### config.mk
export PLATFORM = asap7
export DESIGN_NAME = seg_scan_ctrl
export DESIGN_NICKNAME = d
export VERILOG_FILES = /design/src/rtl/seg_pkg.sv /design/src/rtl/seg_phase_timer.sv /design/src/rtl/seg_scan_ctrl.sv
export SDC_FILE = /design/constraint.sdc
export NUM_CORES = 1
export LEC_CHECK = 0
export BUFFER_PORTS_ARGS = -buffer_cell BUFx2_ASAP7_75t_R
export CAP_MARGIN = 0
export CORE_MARGIN = 2
export CORE_UTILIZATION = 35
export CORNER = TC
export CTS_CLUSTER_SIZE = 28
export DETAILED_ROUTE_END_ITERATION = 8
export MAX_ROUTING_LAYER = M5
export SLEW_MARGIN = 20
export SYNTH_ARGS = -nofsm -noshare
export SYNTH_HDL_FRONTEND = slang
export SYNTH_SLANG_ARGS = --single-unit
### constraint.sdc
# times in ps, capacitances in fF
create_clock -name CLK -period 640 [get_ports CLK]
set_input_delay 160 -clock CLK [delete_from_list [all_inputs] [get_ports CLK]]
set_output_delay 160 -clock CLK [all_outputs]
set_load 3 [all_outputs]
### src/rtl/seg_pkg.sv
// Shared types and constants for the multiplexed 7-segment scan controller.
package seg_pkg;

    typedef enum logic {
        ST_ON  = 1'b0,
        ST_GAP = 1'b1
    } seg_state_t;

    localparam int                      SEG_NIBBLE_W   = 4;
    localparam logic [SEG_NIBBLE_W-1:0] SEG_BLANK_CODE = 4'hF;

endpackage

### src/rtl/seg_phase_timer.sv
// Phase counter for the scan controller: counts ON/GAP dwell, flags terminal
// count and advances the digit index (with wrap) at the end of each gap.
module seg_phase_timer #(
    parameter int NUM_DIGITS = 4,
    parameter int DIV_MAX    = 50000,
    parameter int GAP_CYCLES = 2,
    parameter int CNT_W      = 16,
    parameter int IDX_W      = $clog2(NUM_DIGITS)
) (
    input  logic             clk,
    input  logic             rst,
    input  logic             in_gap,
    output logic             tc,
    output logic             frame_start,
    output logic [IDX_W-1:0] idx_nxt
);

    logic [CNT_W-1:0] cnt;
    logic [IDX_W-1:0] idx;
    logic             last_idx;

    assign last_idx    = (idx == IDX_W'(NUM_DIGITS - 1));
    assign tc          = in_gap ? (cnt == CNT_W'(GAP_CYCLES - 1))
                                : (cnt == CNT_W'(DIV_MAX - 1));
    assign frame_start = tc && in_gap && last_idx;
    assign idx_nxt     = (tc && in_gap) ? (last_idx ? '0 : idx + IDX_W'(1)) : idx;

    // NOTE: registered state uses non-blocking assignments so every flop
    // samples pre-edge values regardless of block evaluation order.
    always_ff @(posedge clk or posedge rst) begin
        if (rst) begin
            cnt <= '0;
            idx <= IDX_W'(NUM_DIGITS - 1);
        end else begin
            cnt <= tc ? '0 : cnt + CNT_W'(1);
            idx <= idx_nxt;
        end
    end

endmodule

### src/rtl/seg_scan_ctrl.sv
// Time-multiplexed 7-segment scan controller with frame-aligned LOAD/ACK update.
// Define SEG_LZB_EN to enable leading-zero blanking (digit 0 never blanked).
module seg_scan_ctrl
    import seg_pkg::*;
#(
    parameter int NUM_DIGITS = 4,
    parameter int DIV_MAX    = 50000,
    parameter int GAP_CYCLES = 2,
    parameter int CNT_W      = 16
) (
    input  logic                           CLK,
    input  logic                           RST,
    input  logic                           LOAD,
    input  logic [4*NUM_DIGITS-1:0]        DIN,
    output logic                           ACK,
    output logic                           BUSY,
    output logic [SEG_NIBBLE_W-1:0]        BCD,
    output logic [NUM_DIGITS-1:0]          DIG_EN
);

    localparam int IDX_W  = $clog2(NUM_DIGITS);
    localparam int WORD_W = SEG_NIBBLE_W * NUM_DIGITS;

    seg_state_t              state;
    seg_state_t              state_nxt;
    logic [WORD_W-1:0]       disp;
    logic [WORD_W-1:0]       disp_nxt;
    logic [WORD_W-1:0]       pending;
    logic                    tc;
    logic                    frame_start;
    logic                    apply;
    logic [IDX_W-1:0]        idx_nxt;
    logic [NUM_DIGITS-1:0]   blank;
    logic [SEG_NIBBLE_W-1:0] nib_nxt;

    seg_phase_timer #(
        .NUM_DIGITS (NUM_DIGITS),
        .DIV_MAX    (DIV_MAX),
        .GAP_CYCLES (GAP_CYCLES),
        .CNT_W      (CNT_W),
        .IDX_W      (IDX_W)
    ) u_timer (
        .clk         (CLK),
        .rst         (RST),
        .in_gap      (state == ST_GAP),
        .tc          (tc),
        .frame_start (frame_start),
        .idx_nxt     (idx_nxt)
    );

    // A pending word only lands on the GAP->ON edge that restarts digit 0.
    assign apply    = frame_start && BUSY;
    assign disp_nxt = apply ? pending : disp;
    assign nib_nxt  = disp_nxt[idx_nxt*SEG_NIBBLE_W +: SEG_NIBBLE_W];

    always_comb begin
        state_nxt = state;
        if (tc) state_nxt = (state == ST_ON) ? ST_GAP : ST_ON;
    end

`ifdef SEG_LZB_EN
    always_comb begin
        logic zeros_above;
        // NOTE: every output of a combinational block gets a default first so
        // no path through the loop leaves it unassigned and infers a latch.
        zeros_above = 1'b1;
        blank       = '0;
        for (int i = NUM_DIGITS - 1; i >= 1; i--) begin
            zeros_above = zeros_above && (disp_nxt[i*SEG_NIBBLE_W +: SEG_NIBBLE_W] == '0);
            blank[i]    = zeros_above;
        end
    end
`else
    assign blank = '0;
`endif

    // Outputs are registered from next-state values so they line up with the
    // state register while staying free of input-to-output paths.
    always_ff @(posedge CLK or posedge RST) begin
        if (RST) begin
            state   <= ST_GAP;
            // NOTE: the display word is reset to blank codes rather than left
            // undefined, so a reset always reverts the bank to all-off digits.
            disp    <= {NUM_DIGITS{SEG_BLANK_CODE}};
            pending <= '0;
            BUSY    <= 1'b0;
            ACK     <= 1'b0;
            DIG_EN  <= '0;
            BCD     <= SEG_BLANK_CODE;
        end else begin
            state <= state_nxt;
            disp  <= disp_nxt;
            if (LOAD) pending <= DIN;
            BUSY  <= LOAD || (BUSY && !apply);
            ACK   <= apply;
            if (state_nxt == ST_ON) begin
                DIG_EN <= NUM_DIGITS'(1) << idx_nxt;
                BCD    <= blank[idx_nxt] ? SEG_BLANK_CODE : nib_nxt;
            end else begin
                DIG_EN <= '0;
                BCD    <= SEG_BLANK_CODE;
            end
        end
    end

endmodule
### asap7_excerpts/config.mk
# Excerpt of asap7/config.mk
# The design's config.mk overrides what is set with ?=.
export DONT_USE_CELLS          = *x1p*_ASAP7* *xp*_ASAP7*
export DONT_USE_CELLS          += SDF* ICG*
export PLACE_DENSITY ?= 0.60
export MIN_ROUTING_LAYER       ?= M2
export MIN_CLK_ROUTING_LAYER   ?= M4
export MAX_ROUTING_LAYER       ?= M7
### asap7_excerpts/tech.lef
# Excerpt of asap7/lef/asap7_tech_1x_201209.lef
LAYER M2
  TYPE ROUTING ;
  DIRECTION HORIZONTAL ;
  WIDTH 0.018 ;
  PITCH 0.045 0.036 ;
END M2
LAYER M3
  TYPE ROUTING ;
  DIRECTION VERTICAL ;
  PITCH 0.036 ;
  WIDTH 0.018 ;
END M3
LAYER M4
  TYPE ROUTING ;
  DIRECTION HORIZONTAL ;
  PITCH 0.048 ;
  WIDTH 0.024 ;
END M4
LAYER M5
  TYPE ROUTING ;
  DIRECTION VERTICAL ;
  PITCH 0.048 ;
  WIDTH 0.024 ;
END M5
LAYER M6
  TYPE ROUTING ;
  DIRECTION HORIZONTAL ;
  PITCH 0.064 ;
  WIDTH 0.032 ;
END M6
LAYER M7
  TYPE ROUTING ;
  DIRECTION VERTICAL ;
  PITCH 0.064 ;
  WIDTH 0.032 ;
  TYPE ROUTING ;
  DIRECTION VERTICAL ;
END M7
# Excerpt of asap7/lef/asap7sc7p5t_28_R_1x_220121a.lef
SITE asap7sc7p5t
  CLASS CORE ;
  SIZE 0.054 BY 0.270 ;
END asap7sc7p5t
### asap7_excerpts/setRC.tcl
# Excerpt of asap7/setRC.tcl
# kohm/um and fF/um, for estimates until the routed wires are extracted.
set_layer_rc -layer M2 -resistance 4.62311E-02 -capacitance 1.84542E-01
set_layer_rc -layer M3 -resistance 3.63251E-02 -capacitance 1.53955E-01
set_layer_rc -layer M4 -resistance 2.03083E-02 -capacitance 1.89434E-01
set_layer_rc -layer M5 -resistance 1.93005E-02 -capacitance 1.71593E-01
set_layer_rc -layer M6 -resistance 1.18619E-02 -capacitance 1.76146E-01
set_layer_rc -layer M7 -resistance 1.25311E-02 -capacitance 1.47030E-01
set_wire_rc -signal -resistance 3.23151E-02 -capacitance 1.73323E-01
set_wire_rc -clock -resistance 5.13971E-02 -capacitance 1.44549E-01
### asap7_excerpts/cells.lib
/* An excerpt, not the whole library; the values are those that the flow read. It holds, for a
   selection of cell families, the type with the most total area after synthesis of run 1. Some
   cells of the worst setup path after layout of run 1 are included. Delay tables are given for some
   arcs of that path. Where several tables fit an arc's edges, the slowest sets its delay; tables
   that set no delay on this path are left out. Further tables are examples, with their first few
   index points only. Units and nominal conditions, the same in each file, are given once. Other
   cells, attributes and tables are omitted. */
/* asap7/lib/NLDM/asap7sc7p5t_AO_RVT_TT_nldm_211120.lib.gz */
library (asap7sc7p5t_AO_RVT_TT_nldm_211120) {
  delay_model : table_lookup;
  capacitive_load_unit (1,ff);
  leakage_power_unit : "1pW";
  time_unit : "1ps";
  voltage_unit : "1V";
  input_threshold_pct_fall : 50;
  input_threshold_pct_rise : 50;
  nom_temperature : 25;
  nom_voltage : 0.7;
  output_threshold_pct_fall : 50;
  output_threshold_pct_rise : 50;
  slew_lower_threshold_pct_fall : 10;
  slew_lower_threshold_pct_rise : 10;
  slew_upper_threshold_pct_fall : 90;
  slew_upper_threshold_pct_rise : 90;
  operating_conditions (PVT_0P7V_25C) {
    process : 1;
    temperature : 25;
    voltage : 0.7;
  }
  lu_table_template (delay_template_7x7_x1) {
    variable_1 : input_net_transition;
    variable_2 : total_output_net_capacitance;
  }
  cell (AO21x1_ASAP7_75t_R) {
    area : 0.08748;
    pin (Y) {
      direction : output;
      function : "(A1 * A2) + (B)";
      timing () {
        related_pin : "B";
        timing_sense : positive_unate;
        timing_type : combinational;
        when : "(!A1 * A2)";
        cell_fall (delay_template_7x7_x1) {
          index_1 ("5, 10, 20, 40, 80, 160, 320");
          index_2 ("0.72, 1.44, 2.88, 5.76, 11.52, 23.04, 46.08");
          values ( \
            "20.81, 23.8612, 29.1279, 38.7999, 57.5879, 94.9455, 169.559", \
            "22.0584, 25.1099, 30.3734, 40.0511, 58.8442, 96.2096, 170.819", \
            "24.6174, 27.6486, 32.9208, 42.6057, 61.4042, 98.7667, 173.379", \
            "28.9417, 32.0751, 37.433, 47.1668, 65.987, 103.329, 177.942", \
            "35.149, 38.4277, 43.9538, 53.8348, 72.8262, 110.203, 184.794", \
            "44.1108, 47.6239, 53.3742, 63.4855, 82.4563, 120.003, 194.66", \
            "57.3373, 61.3034, 67.5283, 77.9373, 96.9572, 134.506, 209.271" \
          );
        }
      }
    }
    pin (A1) {
      direction : input;
      capacitance : 0.556025;
    }
    pin (A2) {
      direction : input;
      capacitance : 0.57002;
    }
    pin (B) {
      direction : input;
      capacitance : 0.570737;
    }
  }
}
/* asap7/lib/NLDM/asap7sc7p5t_OA_RVT_TT_nldm_211120.lib.gz */
library (asap7sc7p5t_OA_RVT_TT_nldm_211120) {
  lu_table_template (delay_template_7x7_x1) {
    variable_1 : input_net_transition;
    variable_2 : total_output_net_capacitance;
  }
  power_lut_template (power_template_7x7_x1) {
    variable_1 : input_transition_time;
    variable_2 : total_output_net_capacitance;
  }
  cell (OA21x2_ASAP7_75t_R) {
    area : 0.10206;
    leakage_power () {
      value : 177.822;
    }
    pin (Y) {
      direction : output;
      function : "(A1 * B) + (A2 * B)";
      internal_power () {
        related_pin : "B";
        when : "(!A1 * A2)";
        rise_power (power_template_7x7_x1) {
          index_1 ("5, 10");
          index_2 ("1.44, 2.88");
          values ( \
            "0.171632, 0.179926", \
            "0.167973, 0.176017" \
          );
        }
      }
    }
    pin (A1) {
      direction : input;
      capacitance : 0.554684;
    }
    pin (A2) {
      direction : input;
      capacitance : 0.584891;
    }
    pin (B) {
      direction : input;
      capacitance : 0.572654;
    }
  }
  cell (OAI21x1_ASAP7_75t_R) {
    area : 0.11664;
    pin (Y) {
      direction : output;
      function : "(!A1 * !A2) + (!B)";
      timing () {
        related_pin : "B";
        timing_sense : negative_unate;
        timing_type : combinational;
        when : "(!A1 * A2)";
        cell_fall (delay_template_7x7_x1) {
          index_1 ("5, 10, 20, 40, 80, 160, 320");
          index_2 ("0.72, 1.44, 2.88, 5.76, 11.52, 23.04, 46.08");
          values ( \
            "8.22744, 10.3949, 14.5718, 22.8155, 39.2879, 71.8663, 137.19", \
            "9.81541, 11.8825, 16.1018, 24.424, 40.7615, 73.4679, 138.733", \
            "12.418, 15.0063, 19.373, 27.5656, 44.0847, 76.5652, 142.019", \
            "15.9785, 19.4435, 25.0625, 34.3845, 50.7779, 83.1818, 148.368", \
            "20.6534, 25.3402, 32.9824, 45.1841, 64.108, 96.8758, 162.109", \
            "26.772, 32.9743, 43.1117, 59.5788, 85.2036, 123.983, 189.428", \
            "34.6669, 42.8067, 56.4126, 78.2367, 112.787, 164.733, 242.815" \
          );
        }
      }
    }
    pin (A1) {
      direction : input;
      capacitance : 1.1124;
    }
    pin (A2) {
      direction : input;
      capacitance : 0.952497;
    }
    pin (B) {
      direction : input;
      capacitance : 1.25069;
    }
  }
}
/* asap7/lib/NLDM/asap7sc7p5t_SEQ_RVT_TT_nldm_220123.lib */
library (asap7sc7p5t_SEQ_RVT_TT_nldm_220123) {
  power_lut_template (passive_power_template_7x1) {
    variable_1 : input_transition_time;
  }
  cell (DFFASRHQNx1_ASAP7_75t_R) {
    area : 0.37908;
    leakage_power () {
      value : 288.555;
    }
    pin (QN) {
      direction : output;
      function : "IQN";
    }
    pin (CLK) {
      direction : input;
      capacitance : 0.462899;
      internal_power () {
        when : "(!D * !RESETN * !SETN * !QN)";
        rise_power (passive_power_template_7x1) {
          index_1 ("5, 10, 20");
          values ( \
            "0.267014, 0.264108, 0.259228" \
          );
        }
      }
    }
    pin (D) {
      direction : input;
      capacitance : 0.561679;
    }
    pin (RESETN) {
      direction : input;
      capacitance : 0.73979;
    }
    pin (SETN) {
      direction : input;
      capacitance : 1.07945;
    }
    ff (IQN,IQNN) {
      clear : "!SETN";
      clocked_on : "CLK";
      next_state : "!D";
      preset : "!RESETN";
    }
  }
}
/* asap7/lib/NLDM/asap7sc7p5t_SIMPLE_RVT_TT_nldm_211120.lib.gz */
library (asap7sc7p5t_SIMPLE_RVT_TT_nldm_211120) {
  lu_table_template (delay_template_7x7_x1) {
    variable_1 : input_net_transition;
    variable_2 : total_output_net_capacitance;
  }
  cell (AND5x1_ASAP7_75t_R) {
    area : 0.11664;
    pin (Y) {
      direction : output;
      function : "(A * B * C * D * E)";
      timing () {
        related_pin : "E";
        timing_sense : positive_unate;
        timing_type : combinational;
        cell_rise (delay_template_7x7_x1) {
          index_1 ("5, 10, 20, 40, 80, 160, 320");
          index_2 ("5.76, 11.52, 23.04, 46.08, 92.16, 184.32, 368.64");
          values ( \
            "60.6385, 84.1885, 129.857, 220.712, 402.285, 765.358, 1491.16", \
            "61.6169, 85.1596, 130.832, 221.673, 403.258, 766.331, 1492.13", \
            "63.2084, 86.7433, 132.407, 223.264, 404.848, 767.922, 1493.72", \
            "65.7611, 89.3145, 134.986, 225.854, 407.423, 770.498, 1496.3", \
            "69.8445, 93.4479, 139.169, 230.035, 411.609, 774.541, 1500.48", \
            "75.2529, 99.0913, 145.077, 236.026, 417.502, 780.467, 1506.36", \
            "82.703, 106.835, 152.879, 243.945, 425.784, 788.803, 1514.52" \
          );
        }
      }
    }
    pin (A) {
      direction : input;
      capacitance : 0.515454;
    }
    pin (B) {
      direction : input;
      capacitance : 0.467662;
    }
    pin (C) {
      direction : input;
      capacitance : 0.466734;
    }
    pin (D) {
      direction : input;
      capacitance : 0.468173;
    }
    pin (E) {
      direction : input;
      capacitance : 0.505024;
    }
  }
  cell (NAND2x1_ASAP7_75t_R) {
    area : 0.08748;
    leakage_power () {
      value : 91.2355;
    }
    pin (Y) {
      direction : output;
      function : "(!A) + (!B)";
    }
    pin (A) {
      direction : input;
      capacitance : 0.990183;
    }
    pin (B) {
      direction : input;
      capacitance : 0.990331;
    }
  }
}
# Word-level counts from Yosys, hierarchy flattened
# Cells that the tools add are included.
[totals] out_inout_bits=10 word_cells=35 in_bits=19 register_bits=61
[op_classes] addsub=2 n_lt_le_gt_ge=1 n_reduce_logical=6 shift=2 mux=12 n_eq_ne=3
[op_table] operator="$mux 16" n=2
[op_table] operator="$add 16x1->16 const B" n=1
[op_table] operator="$eq 16x1->1 const B" n=1
[op_table] operator="$eq 16x16->1 const B" n=1
[op_table] operator="$shiftx 16x5->4" n=1
[op_table] operator="$mux 4" n=3
[op_table] operator="$logic_and 1x1->1" n=4
[op_table] operator="$mux 1" n=4
[op_table] operator="$mux 2" n=2
[op_table] operator="$shl 1x2->4 const A" n=1
[op_table] operator="$lt 2x3->1 const B" n=1
[op_table] operator="$add 2x1->2 const B" n=1
[op_table] operator="$bmux 1 s2" n=1
[op_table] operator="$eq 2x2->1 const B" n=1
[op_table] operator="$logic_not 1->1" n=1
[op_table] operator="$logic_or 1x1->1" n=1

# Logic depth before layout (Yosys ltp)
# Gate-level depths: netlist of run 1.
[depth] depth_word=9 mapped_depth=9 mapped_depth_nobuf=8

# Hierarchy
# A second synthesis of run 1 with hierarchy kept.
[unflattened] hier_cells=277 area_unflattened_um2=43.128
[by_module_without_submodules] module="seg_scan_ctrl" area_per_inst_um2=29.685 cells_per_inst=198 seq_area_each_um2=16.300 n_inst=1
[by_module_without_submodules] module="seg_phase_timer" area_per_inst_um2=13.443 cells_per_inst=79 seq_area_each_um2=6.823 n_inst=1

# Worst setup path before layout of run 1
# OpenSTA, ideal clock, no wires.
[synth_path] path_kind="register to register" from="register u_timer.cnt[1]" to="register u_timer.cnt[15]" path_slack_ps=250.7 arrival_time_ps=370.5 required_ps=621.2 n_path_buf=0 stages_incl_launch_ff=8 synth_period_minus_slack_ps=389.3 setup_ps=18.8 path_cell_list="DFFASRHQNx1 -> OR5x1 -> OR4x1 -> OR4x1 -> OR3x1 -> OR3x1 -> XOR2x2 -> AND2x2"
[synth_via] elab_chain_cells=3 word_cells_on_any_way=5 cone_classes="1 x add/sub; 2 x eq/ne; 2 x mux"
[synth_lines] item="from (decl)" line="seg_phase_timer.sv:18" text="logic [CNT_W-1:0] cnt;"
[synth_lines] item="from (signal assigned)" line="seg_phase_timer.sv:35" text="cnt <= tc ? '0 : cnt + CNT_W'(1);"
[synth_lines] item="parallel branches: the longest is 2 deep, another holds $add 16x1->16"
[synth_lines] item="$mux 16 *" line="seg_phase_timer.sv:35"
# Every way passes the cells marked *.
# A chain may end at the register's enable or synchronous reset.

# Final worst setup path of run 1
[layout_path] from="register u_timer.cnt[5]" to="register BCD[3]"
[layout_via] elab_chain_cells=9 word_cells_on_any_way=14 cone_classes="2 x eq/ne; 1 x shift; 8 x mux; 3 x reduce/logical"
[layout_lines] item="$eq 16x16->1 / $eq 16x1->1 (equally long branches)" line="seg_phase_timer.sv:24, seg_phase_timer.sv:23"
[layout_lines] item="$mux 1 *" line="seg_phase_timer.sv:23" text="assign tc = in_gap ? (cnt == CNT_W'(GAP_CYCLES - 1))"
[layout_lines] item="$logic_and 1x1->1" line="seg_phase_timer.sv:25, seg_phase_timer.sv:26"
[layout_lines] item="$logic_and 1x1->1" line="seg_phase_timer.sv:25" text="assign frame_start = tc && in_gap && last_idx;"
[layout_lines] item="$logic_and 1x1->1" line="seg_scan_ctrl.sv:52" text="assign apply = frame_start && BUSY;"
[layout_lines] item="$mux 16" line="seg_scan_ctrl.sv:53" text="assign disp_nxt = apply ? pending : disp;"
[layout_lines] item="$shiftx 16x5->4" line="seg_scan_ctrl.sv:54" text="assign nib_nxt = disp_nxt[idx_nxt*SEG_NIBBLE_W +: SEG_NIBBLE_W];"
[layout_lines] item="$mux 4" line="seg_scan_ctrl.sv:98" text="BCD <= blank[idx_nxt] ? SEG_BLANK_CODE : nib_nxt;"
[layout_lines] item="$mux 4 *" line="seg_scan_ctrl.sv:96" text="if (state_nxt == ST_ON) begin"
[layout_lines] item="to (signal assigned)" line="seg_scan_ctrl.sv:98"
[layout_lines] item="to (decl)" line="seg_scan_ctrl.sv:17" text="output logic [SEG_NIBBLE_W-1:0] BCD,"
# Mark *: on every way between the ends. The rest lies on a longest branch, timed or not. The select of a mux whose other input is x is not followed.

# The excerpt's cells in the synthesized netlist of run 1
[synth_cell_usage] cell="DFFASRHQNx1" n=61 total_area_um2=23.124
[synth_cell_usage] cell="OA21x2" n=24 total_area_um2=2.449
[synth_cell_usage] cell="NAND2x1" n=26 total_area_um2=2.274
[synth_cell_usage] cell="OAI21x1" n=7 total_area_um2=0.816
[synth_cell_usage] cell="AO21x1" n=5 total_area_um2=0.437
[synth_cell_usage] cell="AND5x1" n=3 total_area_um2=0.350
[synth_cell_usage] cell="other types (21)" n=115 total_area_um2=11.110
[synth_cell_usage] cell="all cells" n=241 total_area_um2=40.562

# Cell delays on the worst setup path of the routed design of run 1
# Loads are pin plus wire capacitance. Wire resistance can move a delay away from a plain table lookup.
[layout_path_start] path_kind="register to register" launch_clk_at_ps=61.7
[layout_arcs] cell="DFFASRHQNx1" arc="CLK to QN" edges="rise to rise" input_wire_delay_ps=0.0 input_transition_ps=20.4 load_cap_fF=4.36 arc_delay_ps=77.3 t_out_ps=139.1
[layout_arcs] cell="AND4x1" arc="C to Y" edges="rise to rise" input_wire_delay_ps=0.2 input_transition_ps=53.4 load_cap_fF=0.82 arc_delay_ps=37.6 t_out_ps=176.8
[layout_arcs] cell="AND5x1" arc="E to Y" edges="rise to rise" input_wire_delay_ps=0.1 input_transition_ps=15.9 load_cap_fF=2.68 arc_delay_ps=49.9 t_out_ps=226.8
[layout_arcs] cell="OAI21x1" arc="B to Y" edges="rise to fall" input_wire_delay_ps=0.3 input_transition_ps=33.5 load_cap_fF=9.86 arc_delay_ps=42.6 t_out_ps=269.6
[layout_arcs] cell="NOR3x1" arc="A to Y" edges="fall to rise" input_wire_delay_ps=0.9 input_transition_ps=71.3 load_cap_fF=19.63 arc_delay_ps=101.6 t_out_ps=372.1
[layout_arcs] cell="AOI211x1" arc="A2 to Y" edges="rise to fall" input_wire_delay_ps=5.3 input_transition_ps=190.3 load_cap_fF=0.63 arc_delay_ps=46.8 t_out_ps=424.2
[layout_arcs] cell="AO21x1" arc="B to Y" edges="fall to fall" input_wire_delay_ps=0.0 input_transition_ps=48.8 load_cap_fF=0.72 arc_delay_ps=30.3 t_out_ps=454.5
[layout_arcs] cell="AO221x1" arc="B1 to Y" edges="fall to fall" input_wire_delay_ps=0.1 input_transition_ps=10.6 load_cap_fF=0.76 arc_delay_ps=28.5 t_out_ps=483.1
[layout_path_end] arrival_time_ps=483.2 required_ps=696.0 path_slack_ps=212.9

==> results of run 1 <==
## metrics by stage
step / utilization (%) / instance area (sq um) / worst slack (ps) / total power, W / hold WS [ps]
2_1_floorplan: - / 43.2 / 208 / 0.0000897 / 53.7
3_3_place_gp: 41.8 / 47.1 / 228 / 0.0000927 / 55.4
3_5_place_dp: 42.1 / 47.4 / 222 / 0.0000933 / 55.8
4_1_cts: 43.5 / 48.9 / 214 / 0.000169 / 55.3
5_1_grt: 43.5 / 48.9 / 194 / 0.000174 / 57.2
6_report: 43.5 / 48.9 / 213 / 0.000167 / 55.7
## final timing paths
kind	to	slack, ps	start	depth (start not counted)
min	disp[2]	56	disp[2]	1
max in group asynchronous	DIG_EN[0]	387	RST	3
max reg2reg	BCD[3]	213	u_timer.cnt[5]	7
max	BCD[3]	213	u_timer.cnt[5]	7
min reg2reg	disp[2]	56	disp[2]	1
min in group asynchronous	pending[7]	137	RST	2
## logic make-up (layout without fill, tap and decap cells)
kind of cell	after synthesis	count (layout)	synth area share, %
buf+inv	28	68	3.67
simple gates	79	79	17.8
flops	61	61	57.0
compound gates	61	61	17.1
other cells	1	61	0.108
xor+xnor	11	11	4.35
## routing by layer
| layer | global-route usage [%] | share of wire (%) | vias up |
|---|---|---|---|
| M5 | 2.17 | 3.9 | 0 |
| M6 | - | 0 | 0 |
| M2 | 9.81 | 41 | 1418 |
| M7 | - | 0 | - |
| M1 | - | - | 949 |
| M3 | 6.86 | 44 | 114 |
| M4 | 2.19 | 11 | 20 |
## cell usage in the layout, fill, tap and decap left out, types with 2 or more instances in the layout
| master | count |
|---|---|
| AOI21x1 | 14 |
| OR5x1 | 2 |
| AND2x2 | 16 |
| AO22x1 | 3 |
| DFFASRHQNx1 | 61 |
| AND5x1 | 3 |
| BUFx3 | 2 |
| BUFx2 | 28 |
| AND3x1 | 8 |
| AO32x1 | 2 |
| NAND2x1 | 26 |
| XOR2x2 | 8 |
| OAI21x1 | 7 |
| OR4x1 | 3 |
| XNOR2x2 | 3 |
| AOI211x1 | 3 |
| OA21x2 | 24 |
| OR2x2 | 3 |
| AO21x1 | 5 |
| TIEHIx1 | 61 |
| INVx3 | 5 |
| INVx1 | 18 |
| BUFx6f | 2 |
| NOR2x1 | 4 |
| BUFx4 | 9 |
| AND4x1 | 3 |
| INVx2 | 2 |
| AO221x1 | 3 |
| OR3x1 | 10 |
## critical path, delay by kind of cell, from the launching register on
family	cells	cell delay, ps
AND/OR/NAND/NOR	3	189
flip-flops	1	77
AO/OA/AOI/OAI	4	148
## registers in the layout, summed over array words and instances, names as in the netlist
register,count
state,1
ACK,1
BUSY,1
u_timer.idx,2
BCD,4
pending,16
DIG_EN,4
disp,16
u_timer.cnt,16
## power by group through the flow
stage                     Combinational [W]  Sequential, W  Clock (W)
after floorplan                  0.00000970      0.0000800          0
after global placement            0.0000124      0.0000803          0
after detailed placement          0.0000129      0.0000804          0
after CTS                         0.0000130      0.0000782  0.0000782
after global routing              0.0000139      0.0000783  0.0000822
final                             0.0000129      0.0000781  0.0000765
## area by class of cell
class	instances	area (sq um)	area share (%)
sequential	61	23.1	47.3
multi-input combinational	151	15.9	32.5
clock buffer	10	1.09	2.23
clock inverter	6	0.452	0.924
tap	78	2.27	4.65
inverter	20	0.904	1.85
tie	61	2.67	5.45
timing repair buffer	32	2.51	5.13
==> flow_metrics.tcl, run 1 <==
set metrics [dict create \
    initial_core_util_pct 36.0 \
    cts_resized 0 \
    yosysSeqAreaShare_pct 57.0 \
    cpMaxStageDelayCell "NOR3x1" \
    grt_first_pass_wirelength_mm 1.15 \
    overflow 0 \
    clockPowerShare_pct 45.7 \
    p_int_w 0.000115 \
    worst_pin_slew_ps 224 \
    fill_cells 567 \
    wl_um 699 \
    timing.final.crit_share_pct 66.7 \
    io_buffers 28 \
    drt_iter0_markers 47 \
    antenna_cells 0 \
    critPathKind "reg -> reg" \
    die_h_um 14.8 \
    post-synth-top-count-cell "DFFASRHQNx1" \
    syn_avg_cell_area_sq_um 0.168 \
    drive_above_1_share_pct 30.5 \
    synth-seq-cells 61 \
    drc 0 \
    layoutNonFillerInstCount 419 \
    synth_cells 241 \
    dp_cells 403 \
    via_per_inst 5.97 \
    clock_skew_ps 3.45 \
    slew_headroom_pct 30.1 \
    postCtsHoldBufs 0 \
    cp.arrival_ps 483 \
    synth_largest_area_cell "DFFASRHQNx1" \
    gp_congestion 0.612 \
    wl_m2_um 289 \
    comb_power_share_pct 7.7 \
    ioPinCount 29 \
    route.m3.wl_um 306 \
    wl_m4_um 75 \
    min_period_ps 427 \
    critPathMaxStageDelay_ps 102 \
    rsz0062_at_grt "false" \
    critPathRequiredTime_ps 696 \
    power_switching_w 0.0000527 \
    vias 2501 \
    synth_ff_type "DFFASRHQNx1" \
    cts_htree_levels 3 \
    setup_viol 0 \
    final_antenna_net_count 0 \
    finalHoldViolations 0 \
    synth_area_leaders "DFFASRHQNx1, OA21x2, NAND2x1" \
    max_cap_viol_count 0 \
    core_area_sq_um 113 \
    p_leak_nw 33.4 \
    rows 39 \
    cts_tree "done" \
    detail_route.first_pass.iterations 4 \
    syn2layout_area_growth_pct 20.6 \
    fmax_mhz 2340 \
    tns_ps 0 \
    wl_per_cell_um 1.67 \
    syn_area_sq_um 40.6 \
    netlist_top_cells_count "DFFASRHQNx1, NAND2x1, OA21x2" \
    worstSetupStartpointType "flip-flop" \
    status "finished, final reports clean" \
    ys_async_sr_fraction_pct 100 \
    nNetsFinal 355 \
    sw_frac_of_total_pct 31.4 \
    clock_path_buffers 2 \
    cts_root_buffer "BUFx4" \
    postCtsSetupBuffers 0 \
    drv_slew 0 \
    hp-class "reg -> reg" \
    cp_cell_sequence "AND4x1 > AND5x1 > OAI21x1 > NOR3x1 > AOI211x1 > AO21x1 > AO221x1" \
    critPathMaxFanout 19 \
    p_seq_share_pct 46.6 \
    ys_types 27 \
    netlist.area_leader.share_pct 57.0 \
    ys_warn_count 1 \
    ir_drop_v 0.00152 \
    die_w_um 14.8 \
    first_global_vias 2300 \
    dp_hpwl_um 516 \
    fp.dieArea_sq_um 218 \
    clk_latency_ps 62 \
    cts.sink_count 61 \
    powerDensity_mw_per_mm2 3420 \
    clkTransAtPathRegs_ps 21 \
    cp-end-kind "flip-flop" \
    grt_usage_pct 5.49 \
    numCtsBuffers 9 \
    grt_max_degree 42 \
]
Note: power is estimated with default switching activity, not from simulation.
==> inputs of run 2 (changes only) <==
--- a/config.mk
+++ b/config.mk
@@ -5,6 +5,7 @@
 export SDC_FILE = /design/constraint.sdc
 export NUM_CORES = 1
 export LEC_CHECK = 0
+export ABC_AREA = 1
 export BUFFER_PORTS_ARGS = -buffer_cell BUFx2_ASAP7_75t_R
 export CAP_MARGIN = 0
 export CORE_MARGIN = 2
==> constraint.sdc (replaced) <==
# times in ps, capacitances in fF
create_clock -name CLK -period 358 [get_ports CLK]
set_input_delay 89.5 -clock CLK [delete_from_list [all_inputs] [get_ports CLK]]
set_output_delay 89.5 -clock CLK [all_outputs]
set_load 3 [all_outputs]
==> run 2 against run 1 <==
Against the previous run:
- final area grew 15%
- via count up 17%
- critical path depth rose by 3
- worst hold slack worse by 24 ps
- sequential power rose by 74%
- first-iteration DRC count rose by 120%
- die area rose by 11%
- maximum frequency grew 28%
- clock power up 87%
- critical endpoint is now BCD[2]
==> flow_metrics.tcl, run 2 <==
set metrics [dict create \
    antenna_cells 0 \
    syn_area_sq_um 46.8 \
    nNetsFinal 441 \
    whs_ps 31.3 \
    wl_um 817 \
    largestRegisters "disp x16, pending x16, u_timer.cnt x16" \
    core_area_sq_um 130 \
    overflow 0 \
    dp_hpwl_um 629 \
    yosysSeqAreaShare_pct 49.5 \
    worstSetupStartpointType "flip-flop" \
    clock_skew_ps 3.47 \
    wl_m2_um 356 \
    route.m3.wl_um 376 \
    timing.final.crit_share_pct 93.0 \
    grt_first_pass_wirelength_mm 1.37 \
    detail_route.first_pass.iterations 2 \
    synth_largest_area_cell "DFFASRHQNx1" \
    netlist_top_cells_count "DFFASRHQNx1, INVx1, NOR2x1" \
    drc 0 \
    cp.arrival_ps 376 \
    cp-end-kind "flip-flop" \
    drive_above_1_share_pct 20.9 \
    via_per_inst 5.72 \
    seq_area_sq_um 23.1 \
    clkTransAtPathRegs_ps 20 \
    cts_htree_levels 3 \
    wl_per_cell_um 1.60 \
    place_ws_ps 10.1 \
    drt_iter0_markers 102 \
    critPathKind "reg -> reg" \
    status "finished, final reports clean" \
    powerDensity_mw_per_mm2 5360 \
    setup_slack_ps 25.1 \
    rsz0062_at_grt "false" \
    syn2layout_area_growth_pct 19.9 \
    hp-class "in -> async" \
    tns_ps 0 \
    ioPinCount 29 \
    fmax_mhz 3000 \
    vias 2915 \
    max_cap_viol_count 0 \
    initial_core_util_pct 35.8 \
    critPathRequiredTime_ps 401 \
    synth_ff_type "DFFASRHQNx1" \
    finalHoldViolations 0 \
    min_period_ps 333 \
    ys_warn_count 1 \
    setup_viol 0 \
    rows 42 \
    multi_input_area_sq_um 20.2 \
    cts_resized 0 \
    synth_area_leaders "DFFASRHQNx1, NOR2x1, AO21x1" \
    post-synth-top-count-cell "DFFASRHQNx1" \
    ys_async_sr_fraction_pct 100 \
    clock_path_buffers 2 \
    slew_headroom_pct 55.2 \
    first_global_vias 2850 \
    die_h_um 15.6 \
    drv_slew 0 \
    numCtsBuffers 9 \
    grt_max_degree 54 \
    syn_avg_cell_area_sq_um 0.148 \
    die_w_um 15.6 \
    cts_root_buffer "BUFx4" \
    netlist.area_leader.share_pct 49.5 \
    io_buffers 28 \
    synth_cells 317 \
    wl_m4_um 61 \
    grt_usage_pct 5.60 \
    cts.sink_count 61 \
    gp_congestion 0.574 \
    critPathMaxFanout 8 \
    postCtsSetupBuffers 0 \
    ir_drop_v 0.00168 \
    postCtsHoldBufs 0 \
    synth-seq-cells 61 \
    fp.dieArea_sq_um 242 \
    fill_cells 670 \
    p_leak_nw 41.9 \
    ys_types 28 \
    worst_pin_slew_ps 143 \
    final_cell_mix "DFFASRHQNx1, TIEHIx1, INVx1, NOR2x1, AO21x1" \
    clk_latency_ps 61 \
    final_antenna_net_count 0 \
    cts_tree "done" \
]
==> run 2: cell count changes after synthesis, moves of 7 or more <==
cell,change
OAI21x1,+16
OA21x2,-19
OR3x1,-10
AO21x1,+26
INVx1,+25
AND2x2,-10
NAND3x1,+7
NOR2x1,+37
OR4x1,+8
==> run 2: area by class of cell <==
type / count / share of cell area (%)
clock buffers: 12 / 2.39
clock inverters: 3 / 0.442
inverters: 48 / 4.19
multi-input cells: 196 / 36.0
flip-flops and latches: 61 / 41.3
well taps: 84 / 4.37
tie cells: 61 / 4.76
repair buffers: 45 / 6.61
==> run 2: power by group <==
group	internal, W	switching [W]
Sequential	0.000132	0.00000399
Clock	0.0000700	0.0000727
Combinational	0.00000742	0.0000145
Total	0.000209	0.0000912
==> run 2: logic make-up (layout without fill, tap and decap cells) <==
group,after synthesis,count (layout),share of synthesized area (%)
compound gates,75,75,16.7
buf+inv,59,108,7.33
flops,61,61,49.5
xor+xnor,7,7,2.40
other cells,1,61,0.0935
simple gates,114,114,24.0
==> run 2: metrics by stage <==
step,instance area (sq um),cells,utilization (%),total power [W]
after global placement,54.3,494,41.6,0.000161
final,56.0,510,43.0,0.000300
after floorplan,49.4,377,-,0.000156
after global routing,56.0,510,43.0,0.000311
after detailed placement,54.3,494,41.6,0.000161
after CTS,55.9,509,42.9,0.000303
==> run 2: metal layers <==
metal  GRT usage, %  part of all wire (%)
M2             10.3                    44
M3             7.60                    46
M4             1.58                   7.5
M5             1.67                   2.7
M6                -                     0
M7                -                     0
==> run 2: worst max-delay path, stage by stage (launching register included) <==
cell	delay, ps
DFFASRHQNx1	84
NOR2x1	22
AOI21x1	21
INVx1	15
NAND2x1	11
NOR2x1	21
NAND3x1	25
AND2x2	45
NAND2x1	34
OAI21x1	19
OAI21x1	14
==> run 2: final timing paths <==
| kind | depth (start not counted) | startpoint | slack [ps] | to |
|---|---|---|---|---|
| worst max-delay path | 10 | u_timer.cnt[3] | 25 | BCD[2] |
| worst max register to register | 10 | u_timer.cnt[3] | 25 | BCD[2] |
| worst min register to register | 0 | u_timer.cnt[0] | 61 | u_timer.cnt[0] |
| worst min-delay path | 2 | RST | 31 | u_timer.cnt[4] |
| max in group asynchronous | 3 | RST | 213 | disp[14] |
| min in group CLK | 2 | DIN[15] | 45 | pending[15] |
==> inputs of run 3 (changes only) <==
--- a/config.mk
+++ b/config.mk
@@ -5,7 +5,6 @@
 export SDC_FILE = /design/constraint.sdc
 export NUM_CORES = 1
 export LEC_CHECK = 0
-export ABC_AREA = 1
 export BUFFER_PORTS_ARGS = -buffer_cell BUFx2_ASAP7_75t_R
 export CAP_MARGIN = 0
 export CORE_MARGIN = 2
==> run 3 against run 2 <==
Against the previous run:
- via count is 13% lower
- routed wire length is 12% lower
- global-route usage hardly changed
- worst setup slack worse by 19 ps
- total power is 2.6% higher
- maximum frequency is 5.3% lower
==> flow_metrics.tcl, run 3 (same netlist as run 1, synthesis figures left out) <==
set metrics [dict create \
    final_cell_mix "DFFASRHQNx1, TIEHIx1, BUFx2, NAND2x1" \
    gp_congestion 0.605 \
    syn2layout_area_growth_pct 26.0 \
    rows 39 \
    cp-end-kind "flip-flop" \
    clock_path_buffers 2 \
    largestRegisters "disp x16, pending x16, u_timer.cnt x16" \
    die_w_um 14.8 \
    powerDensity_mw_per_mm2 6030 \
    cp.arrival_ps 396 \
    first_global_vias 2413 \
    die_h_um 14.8 \
    whs_path_depth 2 \
    cts.sink_count 61 \
    antenna_cells 0 \
    max_cap_viol_count 0 \
    slew_headroom_pct 52.2 \
    whs_ps 48.8 \
    grt_max_degree 62 \
    cts_root_buffer "BUFx4" \
    cts_htree_levels 3 \
    critPathMaxFanout 5 \
    r2r_slack_ps 7 \
    via_per_inst 5.75 \
    drive_above_1_share_pct 34.9 \
    reg2reg_to "u_timer.cnt[15]" \
    drc 0 \
    critPathKind "reg -> reg" \
    reg2reg_from "u_timer.cnt[3]" \
    status "finished, final reports clean" \
    fin_area_sq_um 51.1 \
    drt_iter0_markers 68 \
    timing.final.crit_share_pct 98.2 \
    finalHoldViolations 0 \
    setup_viol 0 \
    postLayoutCoreUtil_pct 45.4 \
    ir_drop_v 0.00204 \
    worstSetupStartpointType "flip-flop" \
    numCtsBuffers 9 \
    vias 2540 \
    core_area_sq_um 113 \
    postCtsSetupBuffers 0 \
    dp_cells 420 \
    worst_pin_slew_ps 153 \
    fp.dieArea_sq_um 218 \
    clk_latency_ps 61 \
    layoutNonFillerInstCount 442 \
    postCtsHoldBufs 0 \
    clock_skew_ps 3.90 \
    initial_core_util_pct 36.0 \
    dpl_cell_area_sq_um 48.9 \
    crit_start "u_timer.cnt[3]" \
    min-delay-start "DIN[11]" \
    rsz0062_at_grt "false" \
    cts_resized 0 \
    hp-class "in -> reg" \
    final_antenna_net_count 0 \
    detail_route.first_pass.iterations 4 \
    min_period_ps 351 \
    drv_slew 0 \
    overflow 0 \
    clkTransAtPathRegs_ps 20 \
    p_leak_nw 38.9 \
    wl_um 719 \
    ioPinCount 29 \
    io_buffers 28 \
    nNetsFinal 378 \
    fmax_mhz 2850 \
    grt_first_pass_wirelength_mm 1.19 \
    dp_hpwl_um 527 \
    critPathRequiredTime_ps 403 \
    holdPathEnd "pending[11]" \
    grt_usage_pct 5.62 \
    wl_per_cell_um 1.63 \
    reg2regPathDepth 7 \
    cts_tree "done" \
]
==> run 3: layout make-up <==
cell class                      instances  area, sq um
Fill cell                             596         61.5
Clock inverter                          3        0.219
Inverter                               20        0.904
Tap cell                               78         2.27
Multi-Input combinational cell        151         15.9
Clock buffer                           13         1.44
Timing Repair Buffer                   55         4.58
Tie cell                               61         2.67
Sequential cell                        61         23.1
==> run 3: report_power, final <==
| group | internal [W] | switching [W] |
|---|---|---|
| Combinational | 0.00000873 | 0.0000136 |
| Sequential | 0.000135 | 0.00000454 |
| Clock | 0.0000746 | 0.0000717 |
==> run 3: critical path, stage by stage (launching register included) <==
cell and delay (ps):
DFFASRHQNx1 74, OR5x1 56, OR4x1 43, OR4x1 42
OR3x1 34, OR3x1 33, XOR2x2 35, AND2x2 19
==> run 3: stage by stage <==
step | power [W] | setup slack, ps | TNS, ps
floorplan | 0.000160 | -26.1 | -26.1
global placement | 0.000165 | 7.69 | 0
detailed placement | 0.000166 | 3.99 | 0
CTS | 0.000311 | 2.11 | 0
global route | 0.000319 | 2.56 | 0
finish | 0.000308 | 6.53 | 0
==> run 3: routing by layer <==
| metal | vias to the layer above | GRT usage [%] | wire, um |
|---|---|---|---|
| M7 | - | - | 0 |
| M6 | 0 | - | 0 |
| M5 | 0 | 2.02 | 24 |
| M4 | 22 | 1.55 | 54 |
| M3 | 104 | 7.64 | 322 |
| M2 | 1419 | 10.1 | 317 |
| M1 | 995 | - | - |
==> run 3: worst max path at each step <==
stage	slack, ps	to	depth (start not counted)
2_1_floorplan	-26	u_timer.cnt[15]	7
3_3_place_gp	8	BCD[0]	8
3_5_place_dp	4	BCD[0]	8
4_1_cts	2	BCD[0]	8
5_1_grt	3	u_timer.cnt[15]	7
6_report	7	u_timer.cnt[15]	7
